### src/rtl/stack_store_log_scanner_if.sv
// -----------------------------------------------------------------------------
// stack_store_log_scanner_if
//
// Purpose : groups the write, flush, query and response signals of the
//           stack-store log scanner into a single bundle.
//
// Signals :
//   wr_valid_i / wr_addr_i        log write from the branch unit
//   flush_i                       empty the log and abort any scan
//   query_valid_i / query_ready_o lookup request handshake
//   query_addr_i                  address to look up
//   resp_valid_o / resp_ready_i   response handshake
//   resp_hit_o / resp_index_o     lookup result (slot index 0 on a miss)
//   count_o                       number of valid log entries
//
// Modports: master drives requests and writes, slave is the scanner.
// -----------------------------------------------------------------------------
interface stack_store_log_scanner_if #(
    parameter int DEPTH = 8,
    parameter int AW    = 32
);
    localparam int IW = $clog2(DEPTH);
    localparam int CW = IW + 1;

    logic          wr_valid_i;
    logic [AW-1:0] wr_addr_i;
    logic          flush_i;
    logic          query_valid_i;
    logic          query_ready_o;
    logic [AW-1:0] query_addr_i;
    logic          resp_valid_o;
    logic          resp_ready_i;
    logic          resp_hit_o;
    logic [IW-1:0] resp_index_o;
    logic [CW-1:0] count_o;

    modport master (
        output wr_valid_i, wr_addr_i, flush_i,
        output query_valid_i, query_addr_i, resp_ready_i,
        input  query_ready_o, resp_valid_o, resp_hit_o, resp_index_o, count_o
    );

    modport slave (
        input  wr_valid_i, wr_addr_i, flush_i,
        input  query_valid_i, query_addr_i, resp_ready_i,
        output query_ready_o, resp_valid_o, resp_hit_o, resp_index_o, count_o
    );
endinterface

### src/rtl/stack_store_log_scanner.sv
// -----------------------------------------------------------------------------
// stack_store_log_scanner
//
// Purpose : circular log of sp/fp-relative store addresses written by the
//           branch unit, with a newest-first multi-cycle lookup scan that the
//           crash/flag logic queries through a valid/ready handshake.
//
// Ports   :
//   clk_i  clock
//   rst_i  asynchronous active-high reset
//   bus    stack_store_log_scanner_if.slave (write, flush, query, response,
//          entry count)
//
// Parameters: DEPTH entries (power of 2, >= 2), AW address bits, MATCH_LSB low
//             address bits ignored when comparing (word granularity).
// -----------------------------------------------------------------------------
module stack_store_log_scanner #(
    parameter int DEPTH     = 8,
    parameter int AW        = 32,
    parameter int MATCH_LSB = 2
) (
    input  logic                          clk_i,
    input  logic                          rst_i,
    stack_store_log_scanner_if.slave      bus
);
    localparam int IW = $clog2(DEPTH);
    localparam int CW = IW + 1;

    typedef enum logic [1:0] {
        IDLE = 2'd0,
        SCAN = 2'd1,
        RESP = 2'd2
    } state_t;

    logic [AW-1:0] mem [DEPTH];
    logic [IW-1:0] wptr;
    logic [CW-1:0] count;

    state_t        state,     state_n;
    logic [IW-1:0] idx,       idx_n;
    logic [CW-1:0] remain,    remain_n;
    logic [AW-1:0] q_addr,    q_addr_n;
    logic          hit,       hit_n;
    logic [IW-1:0] hit_idx,   hit_idx_n;
    logic          slot_match;

    // Log storage. Contents are don't-care after reset, so no reset here.
    // A flush with a simultaneous write puts the new entry in slot 0.
    always_ff @(posedge clk_i) begin
        if (bus.wr_valid_i) begin
            if (bus.flush_i) begin
                mem[0] <= bus.wr_addr_i;
            end else begin
                mem[wptr] <= bus.wr_addr_i;
            end
        end
    end

    // Write pointer and occupancy. The count saturates at DEPTH; once full,
    // new writes silently overwrite the oldest slot.
    always_ff @(posedge clk_i or posedge rst_i) begin
        if (rst_i) begin
            wptr  <= '0;
            count <= '0;
        end else if (bus.flush_i) begin
            wptr  <= bus.wr_valid_i ? IW'(1) : '0;
            count <= bus.wr_valid_i ? CW'(1) : '0;
        end else if (bus.wr_valid_i) begin
            wptr <= wptr + IW'(1);
            if (count != CW'(DEPTH)) begin
                count <= count + CW'(1);
            end
        end
    end

    // Word-granular compare of the slot under the scan index.
    assign slot_match = (mem[idx][AW-1:MATCH_LSB] == q_addr[AW-1:MATCH_LSB]);

    // Scanner state register and the registered query/result fields.
    always_ff @(posedge clk_i or posedge rst_i) begin
        if (rst_i) begin
            state   <= IDLE;
            idx     <= '0;
            remain  <= '0;
            q_addr  <= '0;
            hit     <= 1'b0;
            hit_idx <= '0;
        end else begin
            state   <= state_n;
            idx     <= idx_n;
            remain  <= remain_n;
            q_addr  <= q_addr_n;
            hit     <= hit_n;
            hit_idx <= hit_idx_n;
        end
    end

    // Next-state logic. The query snapshots the pre-write count and the
    // newest slot (wptr-1), then walks backwards one slot per cycle; the
    // IW-bit index wraps 0 -> DEPTH-1 on its own since DEPTH is a power of 2.
    always_comb begin
        state_n   = state;
        idx_n     = idx;
        remain_n  = remain;
        q_addr_n  = q_addr;
        hit_n     = hit;
        hit_idx_n = hit_idx;
        unique case (state)
            IDLE: begin
                if (bus.query_valid_i) begin
                    q_addr_n  = bus.query_addr_i;
                    idx_n     = wptr - IW'(1);
                    remain_n  = count;
                    hit_n     = 1'b0;
                    hit_idx_n = '0;
                    state_n   = (count == '0) ? RESP : SCAN;
                end
            end
            SCAN: begin
                if (bus.flush_i) begin
                    hit_n     = 1'b0;
                    hit_idx_n = '0;
                    state_n   = RESP;
                end else if (slot_match) begin
                    hit_n     = 1'b1;
                    hit_idx_n = idx;
                    state_n   = RESP;
                end else if (remain == CW'(1)) begin
                    hit_n     = 1'b0;
                    hit_idx_n = '0;
                    state_n   = RESP;
                end else begin
                    idx_n    = idx - IW'(1);
                    remain_n = remain - CW'(1);
                end
            end
            RESP: begin
                if (bus.resp_ready_i) begin
                    state_n = IDLE;
                end
            end
            default: state_n = IDLE;
        endcase
    end

    assign bus.query_ready_o = (state == IDLE);
    assign bus.resp_valid_o  = (state == RESP);
    assign bus.resp_hit_o    = hit;
    assign bus.resp_index_o  = hit_idx;
    assign bus.count_o       = count;

endmodule

### src/flat_wrapper.sv
// flat-port wrapper written by rule: the top's interface ports become plain ports
module stack_store_log_scanner_flat 
#(
    parameter int DEPTH     = 8,
    parameter int AW        = 32,
    parameter int MATCH_LSB = 2
)
  (clk_i, rst_i, bus_wr_valid_i, bus_wr_addr_i, bus_flush_i, bus_query_valid_i, bus_query_addr_i, bus_resp_ready_i, bus_query_ready_o, bus_resp_valid_o, bus_resp_hit_o, bus_resp_index_o, bus_count_o);
  stack_store_log_scanner_if #(.DEPTH(DEPTH), .AW(AW)) bus_i ();
  input  logic clk_i;
  input  logic rst_i;
  input wire logic [$bits(bus_i.wr_valid_i)-1:0] bus_wr_valid_i;
  input wire logic [$bits(bus_i.wr_addr_i)-1:0] bus_wr_addr_i;
  input wire logic [$bits(bus_i.flush_i)-1:0] bus_flush_i;
  input wire logic [$bits(bus_i.query_valid_i)-1:0] bus_query_valid_i;
  input wire logic [$bits(bus_i.query_addr_i)-1:0] bus_query_addr_i;
  input wire logic [$bits(bus_i.resp_ready_i)-1:0] bus_resp_ready_i;
  output wire logic [$bits(bus_i.query_ready_o)-1:0] bus_query_ready_o;
  output wire logic [$bits(bus_i.resp_valid_o)-1:0] bus_resp_valid_o;
  output wire logic [$bits(bus_i.resp_hit_o)-1:0] bus_resp_hit_o;
  output wire logic [$bits(bus_i.resp_index_o)-1:0] bus_resp_index_o;
  output wire logic [$bits(bus_i.count_o)-1:0] bus_count_o;
  assign bus_i.wr_valid_i = bus_wr_valid_i;
  assign bus_i.wr_addr_i = bus_wr_addr_i;
  assign bus_i.flush_i = bus_flush_i;
  assign bus_i.query_valid_i = bus_query_valid_i;
  assign bus_i.query_addr_i = bus_query_addr_i;
  assign bus_i.resp_ready_i = bus_resp_ready_i;
  assign bus_query_ready_o = bus_i.query_ready_o;
  assign bus_resp_valid_o = bus_i.resp_valid_o;
  assign bus_resp_hit_o = bus_i.resp_hit_o;
  assign bus_resp_index_o = bus_i.resp_index_o;
  assign bus_count_o = bus_i.count_o;
  stack_store_log_scanner #(.DEPTH(DEPTH), .AW(AW), .MATCH_LSB(MATCH_LSB)) u_core (.clk_i(clk_i), .rst_i(rst_i), .bus(bus_i));
endmodule
### config.mk
export PLATFORM = ihp-sg13g2
export DESIGN_NAME = stack_store_log_scanner_flat
export DESIGN_NICKNAME = d
export VERILOG_FILES = /design/src/rtl/stack_store_log_scanner_if.sv /design/src/rtl/stack_store_log_scanner.sv /design/src/flat_wrapper.sv
export SDC_FILE = /design/constraint.sdc
export NUM_CORES = 1
export LEC_CHECK = 0
export BUFFER_PORTS_ARGS = -buffer_cell sg13g2_buf_2
export CORE_ASPECT_RATIO = 1.1
export CORE_MARGIN = 24
export CORE_UTILIZATION = 30
export DETAILED_ROUTE_END_ITERATION = 10
export PLACE_DENSITY = 0.57
export SETUP_SLACK_MARGIN = 0.2
export SYNTH_ARGS = -nofsm -noshare
export SYNTH_HDL_FRONTEND = slang
export SYNTH_SLANG_ARGS = --single-unit
### constraint.sdc
create_clock -name clk_i -period 4.2 [get_ports clk_i]
set_clock_uncertainty 0.05 [all_clocks]
set_input_delay 0.63 -clock clk_i [delete_from_list [all_inputs] [get_ports clk_i]]
set_output_delay 0.63 -clock clk_i [all_outputs]
set_load 0.02 [all_outputs]
==> impl_metrics.env, run 1 <==
export IMPL_cts_root_buf="buf_16"
export IMPL_die_h_um=351
export IMPL_numCtsBuffers=46
export IMPL_netlist_area_um2=25000
export IMPL_post_cts_setup_buffers=0
export IMPL_totalPowerFinal_mw=9.68
export IMPL_worstPathMaxFanout=8
export IMPL_yosys_top_cells_area="dfrbpq_1, mux2_1, mux4_1, buf_1, xnor2_1"
export IMPL_drv_cap=0
export IMPL_p_comb_share_pct=21.2
export IMPL_ant_nets=0
export IMPL_drive_above_1_share_pct=10.3
export IMPL_period_minus_slack_ns=2.84
export IMPL_die_area_um2=113000
export IMPL_clk_pin_slew_ns=0.02
export IMPL_drt_wirelength_per_cell_um=34.7
export IMPL_synth_seq_cells=290
export IMPL_post_cts_resized=0
export IMPL_hold_viol_final=0
export IMPL_clockBufferDepth=3
export IMPL_drv_fanout=0
export IMPL_grt_usage_pct=5.15
export IMPL_synthCells=934
export IMPL_start_util_pct=30.4
export IMPL_wirelength_um=44600
export IMPL_peakVddDrop_mv=3.58
export IMPL_drc=0
export IMPL_hpwl_um=33100
export IMPL_fin_tns_setup_ns=0
export IMPL_cp_common_cell="buf_1"
export IMPL_p_seq_share_pct=52.2
export IMPL_syn_area_per_cell_um2=26.8
export IMPL_clockPowerShare_pct=26.6
export IMPL_viasPerCell=5.96
export IMPL_path_buf_inv=4
export IMPL_h_tree_depth=3
export IMPL_gr_total_overflow=0
export IMPL_max_freq_mhz=352
export IMPL_cellLeakagePower_nw=3510
export IMPL_max_slew_margin_pct=75.2
export IMPL_synth_seq_area_share_pct=56.8
export IMPL_drt_first_iter_violations=221
export IMPL_placement_io_buffers=75
export IMPL_postLayoutCellArea_um2=29200
export IMPL_vias=7662
export IMPL_seq_area_um2=14200
export IMPL_grt_max_degree=9
export IMPL_synth_top_cell_area_share_pct=56.8
export IMPL_die_w_um=323
export IMPL_synth_area_leader_cell="dfrbpq_1"
export IMPL_yosysMostFrequentCell="mux2_1"
export IMPL_hp_class="flop to flop"
export IMPL_status="finished, final reports clean"
export IMPL_swShare_pct=19.8
export IMPL_crit_type="flop to flop"
export IMPL_grt_pass1_vias=8705
export IMPL_cts_tree="done"
export IMPL_gp_congestion=0.470
export IMPL_ys_types=31
export IMPL_rows=79
export IMPL_slew_viol_final=0
export IMPL_core_um2=82100
export IMPL_critPathTopFamily="buffers and inverters"
export IMPL_ys_warn_count=1
export IMPL_internal_power_mw=7.76
export IMPL_endpoint_kind="flop"
export IMPL_synth_common_cells="mux2_1, dfrbpq_1, buf_1"
export IMPL_finalCritPeriodShare_pct=67.6
export IMPL_ioPinCount=80
export IMPL_setup_viol=0
export IMPL_cpPeakStageDelay_ns=0.35
export IMPL_insertion_delay_ns=0.26
export IMPL_grt_pass1_wl_um=66700
export IMPL_post_dp_cell_area_um2=26900
export IMPL_cp_start_kind="flop"
export IMPL_multi_input_area_um2=9660
export IMPL_p_switching_mw=1.91
export IMPL_ys_flop_type="dfrbpq_1"
export IMPL_cp_data_arrival_time_ns=2.93
export IMPL_powerDensity_nw_per_um2=332
export IMPL_hold_ws_ns=0.263
export IMPL_slowest_stage="dfrbpq_1"
export IMPL_path_cells="buf_2 -> buf_1 -> buf_1 -> mux2_1 -> mux4_1 -> xnor2_1 -> nand4_1 -> nor4_2 -> nand2_2 -> buf_1 -> nor3_2 -> a21o_1"
export IMPL_cp_required_ns=4.29
export IMPL_tightest_slew_ns=0.622
export IMPL_area_delta_synth_final_pct=16.8
export IMPL_n_fill_cell=4972
export IMPL_clock_sinks=290
export IMPL_final_nets=1354
export IMPL_firstDrtPassIters=4
export IMPL_nWellTaps=0
export IMPL_rsz0062_at_grt="false"
export IMPL_antenna_found_initial=0
export IMPL_ctsHoldBuffers=0
export IMPL_diodes=0
-- final timing paths --
path                            depth (start not counted)  slack [ns]              from                         end
worst max-delay path                                   12        1.36     u_core.idx[2]  u_core.bus.resp_index_o[0]
worst min-delay path                                    1        0.26  u_core.mem[0][7]            u_core.mem[0][7]
worst max register to register                         12        1.36     u_core.idx[2]  u_core.bus.resp_index_o[0]
worst min register to register                          1        0.26  u_core.mem[0][7]            u_core.mem[0][7]
max in group asynchronous                               4        2.84             rst_i            u_core.q_addr[8]
min in group asynchronous                               2        0.62             rst_i       u_core.bus.count_o[0]
-- worst reg2reg max path: cells and delay by family, from the launching register on --
kind                      cells  stage delay (ns)
AOI/OAI and AO/OA             1             0.14
buffers and inverters         4             0.94
DFF                           1             0.35
xor gates and xnor gates      1             0.11
muxes                         2             0.40
and+or+nand+nor               4             0.74
-- cells in the final DEF, fill, tap and decap left out --
cell and n:
nor4_1 3, and2_1 4, nand2_1 10, nor3_2 1
nand3b_1 4, nor2_1 18, inv_1 7, nand2b_1 7
xor2_1 5, and3_1 6, nand3_1 8, a22oi_1 4
a221oi_1 2, tiehi 240, buf_2 79, buf_16 50
a21o_1 11, mux2_1 342, nor2b_1 4, xnor2_1 31
a21oi_1 5, nand2_2 1, nand4_1 12, nor4_2 2
buf_1 78, nor3_1 6, mux4_1 46, o21ai_1 10
dfrbpq_1 290
-- through the flow --
stage | util, % | std cells | setup WS [ns]
after floorplan | - | 1173 | 2.44
after global placement | 32.8 | 1236 | 1.31
after detailed placement | 32.8 | 1236 | 1.31
after CTS | 35.5 | 1286 | 1.29
after global routing | 35.5 | 1286 | 1.14
final | 35.5 | 1286 | 1.36
-- routing by layer --
metal / GRT usage [%] / wire [µm] / vias to the layer above / part of all wire [%]
Metal4: 0.0336 / 225 / 0 / 0.50
Metal1: - / - / 4110 / -
Metal3: 9.25 / 22100 / 53 / 49
Metal5: 0 / 0 / - / 0
Metal2: 11.5 / 22300 / 3499 / 50
-- cell families after synthesis --
| family | after synthesis | synth area share [%] |
|---|---|---|
| simple gates | 86 | 3.31 |
| buf+inv | 101 | 4.51 |
| flops | 290 | 56.8 |
| compound gates | 32 | 1.39 |
| mux | 388 | 31.8 |
| xor+xnor | 36 | 2.09 |
| other cells | 1 | 0.0290 |
-- registers in the layout, indices dropped and copies added (netlist names) --
register                 count
u_core.mem                 240
u_core.q_addr               30
u_core.bus.count_o           4
u_core.remain                4
u_core.bus.resp_index_o      3
u_core.idx                   3
u_core.wptr                  3
u_core.state                 2
u_core.bus.resp_hit_o        1
-- power by group through the flow --
| stage | logic [mW] | registers (mW) | clock network, mW |
|---|---|---|---|
| 2_1_floorplan | 1.90 | 4.94 | 0 |
| 5_1_grt | 2.23 | 5.13 | 2.70 |
| 4_1_cts | 2.09 | 5.07 | 2.61 |
| 6_report | 2.05 | 5.06 | 2.57 |
| 3_5_place_dp | 2.08 | 5.10 | 0 |
| 3_3_place_gp | 2.07 | 5.09 | 0 |
-- cell type report --
type / instances / share of cell area [%]
Tie cell: 240 / 5.97
Multi-Input combinational cell: 542 / 33.1
Timing Repair Buffer: 157 / 4.39
Clock buffer: 50 / 7.77
Sequential cell: 290 / 48.7
Inverter: 7 / 0.131
Note: power is estimated with default switching activity, not from simulation.
==> run 2: changes to the inputs <==
==> constraint.sdc (replaced) <==
create_clock -name clk_i -period 2.9 [get_ports clk_i]
set_clock_uncertainty 0.05 [all_clocks]
set_input_delay 0.435 -clock clk_i [delete_from_list [all_inputs] [get_ports clk_i]]
set_output_delay 0.435 -clock clk_i [all_outputs]
set_load 0.02 [all_outputs]
==> run 2 against run 1 <==
Power up 46%; setup slack worse by 0.93 ns; die area unchanged; combinational power up 51%; count of clock-buffer cells in the layout unchanged; sequential share of layout area down 0.54 points; non-clock buffer count up 16; sequential cell count unchanged; clock power up 45%; maximum frequency up 15%; via count up 1.2%; first-iteration DRC count up 6.3%; largest cell class unchanged; highest routed layer unchanged.
==> impl_metrics.env, run 2 (synthesis gave the netlist of run 1 again) <==
export IMPL_area_delta_synth_final_pct=18.1
export IMPL_top_usage_layer="Metal2"
export IMPL_post_cts_setup_buffers=0
export IMPL_ctsHoldBuffers=0
export IMPL_period_minus_slack_ns=2.47
export IMPL_finalCritPeriodShare_pct=85.3
export IMPL_totalPowerFinal_mw=14.2
export IMPL_drive_above_1_share_pct=12.4
export IMPL_worstPathMaxFanout=8
export IMPL_grt_max_degree=9
export IMPL_setup_viol=0
export IMPL_largest_reg_flops=240
export IMPL_powerDensity_nw_per_um2=480
export IMPL_antenna_found_initial=0
export IMPL_wirelength_um=45300
export IMPL_hold_end="u_core.mem[1][18]"
export IMPL_rsz0062_at_grt="false"
export IMPL_endpoint_kind="flop"
export IMPL_drt_wirelength_per_cell_um=34.8
export IMPL_regMostFlops="u_core.mem"
export IMPL_final_cell_mix="mux2_1, dfrbpq_1, tiehi"
export IMPL_reg2reg_slack_ns=0.43
export IMPL_post_cts_resized=0
export IMPL_nWellTaps=0
export IMPL_post_dp_cell_area_um2=27300
export IMPL_core_um2=82100
export IMPL_fin_tns_setup_ns=0
export IMPL_final_common_cell="mux2_1"
export IMPL_dp_cells=1252
export IMPL_worst_slack_ns=0.428
export IMPL_hp_class="flop to flop"
export IMPL_seq_area_um2=14200
export IMPL_die_w_um=323
export IMPL_hold_ws_ns=0.263
export IMPL_cellLeakagePower_nw=3490
export IMPL_drt_first_iter_violations=235
export IMPL_vias=7751
export IMPL_tightest_slew_ns=0.813
export IMPL_grt_use_metal2_pct=11.9
export IMPL_grt_usage_pct=5.26
export IMPL_drv_cap=0
export IMPL_max_slew_margin_pct=67.6
export IMPL_hpwl_um=33500
export IMPL_multi_input_area_um2=9660
export IMPL_drc=0
export IMPL_clk_pin_slew_ns=0.02
export IMPL_clockBufferDepth=3
export IMPL_n_fill_cell=4978
export IMPL_hold_viol_final=0
export IMPL_gr_total_overflow=0
export IMPL_clock_sinks=290
export IMPL_cp_data_arrival_time_ns=2.58
export IMPL_crit_type="flop to flop"
export IMPL_worstHoldPathCells=1
export IMPL_h_tree_depth=3
export IMPL_pre_cts_ws_ns=0.386
export IMPL_insertion_delay_ns=0.27
export IMPL_fin_util_pct=35.9
export IMPL_ant_nets=0
export IMPL_r2r_end="u_core.remain[0]"
export IMPL_start_util_pct=30.4
export IMPL_viasPerCell=5.95
export IMPL_rr_worst_depth=12
export IMPL_diodes=0
export IMPL_cp_start_kind="flop"
export IMPL_largestRegisters="u_core.mem: 240 flops, u_core.q_addr: 30 flops"
export IMPL_use_metal4_pct=0
export IMPL_layoutNonFillerInstCount=1302
export IMPL_grt_pass1_vias=8857
export IMPL_ioPinCount=80
export IMPL_placement_io_buffers=75
export IMPL_rows=79
export IMPL_peakVddDrop_mv=7.73
export IMPL_r2r_start="u_core.idx[2]"
export IMPL_grt_pass1_wl_um=67400
export IMPL_min_delay_start="u_core.mem[1][18]"
export IMPL_final_nets=1370
export IMPL_slew_viol_final=0
export IMPL_numCtsBuffers=46
export IMPL_die_h_um=351
export IMPL_cts_root_buf="buf_16"
export IMPL_die_area_um2=113000
export IMPL_cp_required_ns=3.01
export IMPL_drv_fanout=0
export IMPL_firstDrtPassIters=4
export IMPL_cts_tree="done"
export IMPL_max_freq_mhz=404
export IMPL_postLayoutCellArea_um2=29500
export IMPL_use_metal3_pct=9.37
export IMPL_status="finished, final reports clean"
export IMPL_gp_congestion=0.464
[run 2: power by group]
group / internal (mW) / switching, mW / total [mW]
logic: 1.97 / 1.13 / 3.10
registers: 6.87 / 0.473 / 7.34
clock network: 2.51 / 1.22 / 3.73
total: 11.3 / 2.82 / 14.2
[run 2: layer usage]
layer,part of all wire (%),wire (µm),up-vias
Metal4,0.73,332,0
Metal3,49,22100,53
Metal5,0,0,-
Metal2,51,22900,3543
Metal1,-,-,4155
[run 2: how the worst max path moves through the flow]
stage | slack, ns | cells after the start | end | startpoint
final | 0.43 | 12 | u_core.remain[0] | u_core.idx[2]
after floorplan | 1.20 | 12 | u_core.remain[0] | u_core.idx[2]
after global placement | 0.36 | 12 | u_core.remain[0] | u_core.idx[1]
after detailed placement | 0.39 | 12 | u_core.remain[0] | u_core.idx[1]
after CTS | 0.38 | 12 | u_core.remain[0] | u_core.idx[1]
after global routing | 0.26 | 12 | u_core.remain[0] | u_core.idx[1]
[run 2: final cells by class]
class | instances | area share [%]
sequential | 290 | 48.1
multi-input combinational | 542 | 32.7
clock buffer | 50 | 7.68
tie | 240 | 5.90
timing repair buffer | 173 | 5.45
inverter | 7 | 0.129
[run 2: critical path, cell delays in order (launching register included)]
cell	delay, ns
dfrbpq_1	0.40
buf_8	0.19
buf_1	0.19
mux4_1	0.28
mux2_1	0.12
xnor2_1	0.07
nand4_1	0.19
buf_1	0.13
nor4_2	0.19
nand2_2	0.15
buf_1	0.15
a21o_1	0.13
a21o_1	0.10
==> run 3: changes to the inputs <==
--- a/config.mk
+++ b/config.mk
@@ -5,8 +5,7 @@
 export SDC_FILE = /design/constraint.sdc
 export NUM_CORES = 1
 export LEC_CHECK = 0
-export BUFFER_PORTS_ARGS = -buffer_cell sg13g2_buf_2
-export CORE_ASPECT_RATIO = 1.1
+export BUFFER_PORTS_ARGS = -buffer_cell sg13g2_buf_1
 export CORE_MARGIN = 24
 export CORE_UTILIZATION = 30
 export DETAILED_ROUTE_END_ITERATION = 10
==> constraint.sdc (replaced) <==
create_clock -name clk_i -period 2.9 [get_ports clk_i]
set_clock_uncertainty 0.05 [all_clocks]
set_input_delay 0.435 -clock clk_i [delete_from_list [all_inputs] [get_ports clk_i]]
set_output_delay 0.435 -clock clk_i [all_outputs]
set_load 0.005 [all_outputs]
==> run 3 against run 2 <==
Maximum frequency decreased by 0.49%; combinational power decreased by 1%; largest power group unchanged; sequential share of layout area increased by 0.49 points; clock power about the same; utilization decreased by 0.21 points; count of clock-buffer cells in the layout unchanged; setup slack got worse by 0.012 ns; via count decreased by 0.80%; largest cell class unchanged; die area about the same; power decreased by 0.12%; routed wire length increased by 2.5%; sequential power about the same.
==> impl_metrics.env, run 3 (synthesis gave the netlist of run 1 again) <==
export IMPL_cts_tree="done"
export IMPL_postLayoutCellArea_um2=29200
export IMPL_clockBufferDepth=3
export IMPL_rr_worst_depth=11
export IMPL_cp_data_arrival_time_ns=2.58
export IMPL_firstDrtPassIters=4
export IMPL_grt_pass1_wl_um=68600
export IMPL_largestRegisters="u_core.mem: 240 flops, u_core.q_addr: 30 flops"
export IMPL_h_tree_depth=3
export IMPL_fin_tns_setup_ns=0
export IMPL_path_cells="buf_2 -> buf_2 -> mux4_1 -> mux2_1 -> xnor2_1 -> nand4_1 -> nor4_2 -> nand2_2 -> buf_1 -> a21o_1 -> a21o_1"
export IMPL_ant_nets=0
export IMPL_drv_cap=0
export IMPL_grt_pass1_vias=8880
export IMPL_dp_cells=1246
export IMPL_worst_slack_ns=0.415
export IMPL_cellLeakagePower_nw=3480
export IMPL_route_metal4_wl_um=232
export IMPL_die_area_um2=113000
export IMPL_worstHoldPathCells=1
export IMPL_tightest_slew_ns=0.567
export IMPL_crit_type="flop to flop"
export IMPL_cts_root_buf="buf_16"
export IMPL_final_nets=1366
export IMPL_status="finished, final reports clean"
export IMPL_largest_reg_flops=240
export IMPL_slowest_stage="dfrbpq_1"
export IMPL_max_freq_mhz=402
export IMPL_drive_above_1_share_pct=5.55
export IMPL_core_um2=81800
export IMPL_endpoint_kind="flop"
export IMPL_rows=75
export IMPL_post_cts_resized=0
export IMPL_placement_io_buffers=75
export IMPL_worstPathMaxFanout=8
export IMPL_ctsHoldBuffers=0
export IMPL_finalCritPeriodShare_pct=85.7
export IMPL_ioPinCount=80
export IMPL_clk_pin_slew_ns=0.03
export IMPL_max_slew_margin_pct=77.4
export IMPL_peakVddDrop_mv=6.53
export IMPL_n_fill_cell=4950
export IMPL_drv_fanout=0
export IMPL_powerDensity_nw_per_um2=484
export IMPL_drt_metal2_wl_um=23800
export IMPL_grt_usage_pct=5.37
export IMPL_final_cell_mix="mux2_1, dfrbpq_1, tiehi"
export IMPL_slew_viol_final=0
export IMPL_die_w_um=337
export IMPL_cpPeakStageDelay_ns=0.29
export IMPL_post_cts_setup_buffers=0
export IMPL_diodes=0
export IMPL_layoutNonFillerInstCount=1298
export IMPL_hp_class="flop to flop"
export IMPL_period_minus_slack_ns=2.48
export IMPL_hpwl_um=34800
export IMPL_insertion_delay_ns=0.27
export IMPL_cp_required_ns=3.00
export IMPL_hold_viol_final=0
export IMPL_drt_first_iter_violations=191
export IMPL_antenna_found_initial=0
export IMPL_cp_start_kind="flop"
export IMPL_start_util_pct=30.6
export IMPL_post_dp_cell_area_um2=26900
export IMPL_viasPerCell=5.92
export IMPL_regMostFlops="u_core.mem"
export IMPL_setup_viol=0
export IMPL_nWellTaps=0
export IMPL_gp_congestion=0.468
export IMPL_drt_wirelength_per_cell_um=35.8
export IMPL_numCtsBuffers=46
export IMPL_pre_cts_ws_ns=0.352
export IMPL_clock_sinks=290
export IMPL_area_delta_synth_final_pct=16.9
export IMPL_grt_max_degree=9
export IMPL_wirelength_um=46500
export IMPL_gr_total_overflow=0
export IMPL_rsz0062_at_grt="false"
export IMPL_die_h_um=337
export IMPL_fin_util_pct=35.7
export IMPL_wl_metal3_um=22400
export IMPL_vias=7689
export IMPL_drc=0
export IMPL_final_common_cell="mux2_1"
[run 3: changes by cell type in the layout (fill, tap and decap cells not counted)]
cell   delta
buf_8     -6
buf_2    -79
buf_4     -4
buf_1    +85
[run 3: power breakdown]
group	internal (mW)	switching [mW]	total [mW]
Clock	2.51	1.24	3.75
Sequential	6.87	0.466	7.34
Combinational	1.90	1.17	3.06
Total	11.3	2.88	14.2
[run 3: per-layer routing]
metal | track usage [%] | vias to the layer above | share of wire (%)
Metal3 | 9.47 | 47 | 48
Metal1 | - | 4134 | -
Metal2 | 12.2 | 3508 | 51
Metal4 | 0 | 0 | 0.50
Metal5 | 0 | - | 0
[run 3: area by class of cell]
type / instances / area, µm² / area share (%)
repair buffers: 169 / 1310 / 4.48
multi-input cells: 542 / 9660 / 33.0
clock buffers: 50 / 2270 / 7.76
flip-flops and latches: 290 / 14200 / 48.6
tie cells: 240 / 1740 / 5.96
inverters: 7 / 38.1 / 0.130
[run 3: final timing paths]
path | from | to | slack [ns]
setup / recovery | u_core.idx[1] | u_core.bus.resp_index_o[2] | 0.42
hold / removal | u_core.mem[2][6] | u_core.mem[2][6] | 0.26
setup reg to reg | u_core.idx[1] | u_core.bus.resp_index_o[2] | 0.42
hold reg to reg | u_core.mem[2][6] | u_core.mem[2][6] | 0.26
max in group asynchronous | rst_i | u_core.q_addr[5] | 1.78
min in group asynchronous | rst_i | u_core.bus.count_o[3] | 0.41
[run 3: through the flow]
step	power (mW)	hold WS, ns
after floorplan	9.91	0.249
after global placement	10.5	0.258
after detailed placement	10.5	0.259
after CTS	14.3	0.257
after global routing	14.7	0.250
final	14.2	0.264
[run 3: worst max-delay path, delay by kind of cell, from the launching register on]
kind	cells	cell delay, ns
muxes	2	0.32
xor gates and xnor gates	1	0.19
AOI/OAI and AO/OA	2	0.23
DFF	1	0.29
buffers and inverters	3	0.62
and+or+nand+nor	3	0.67
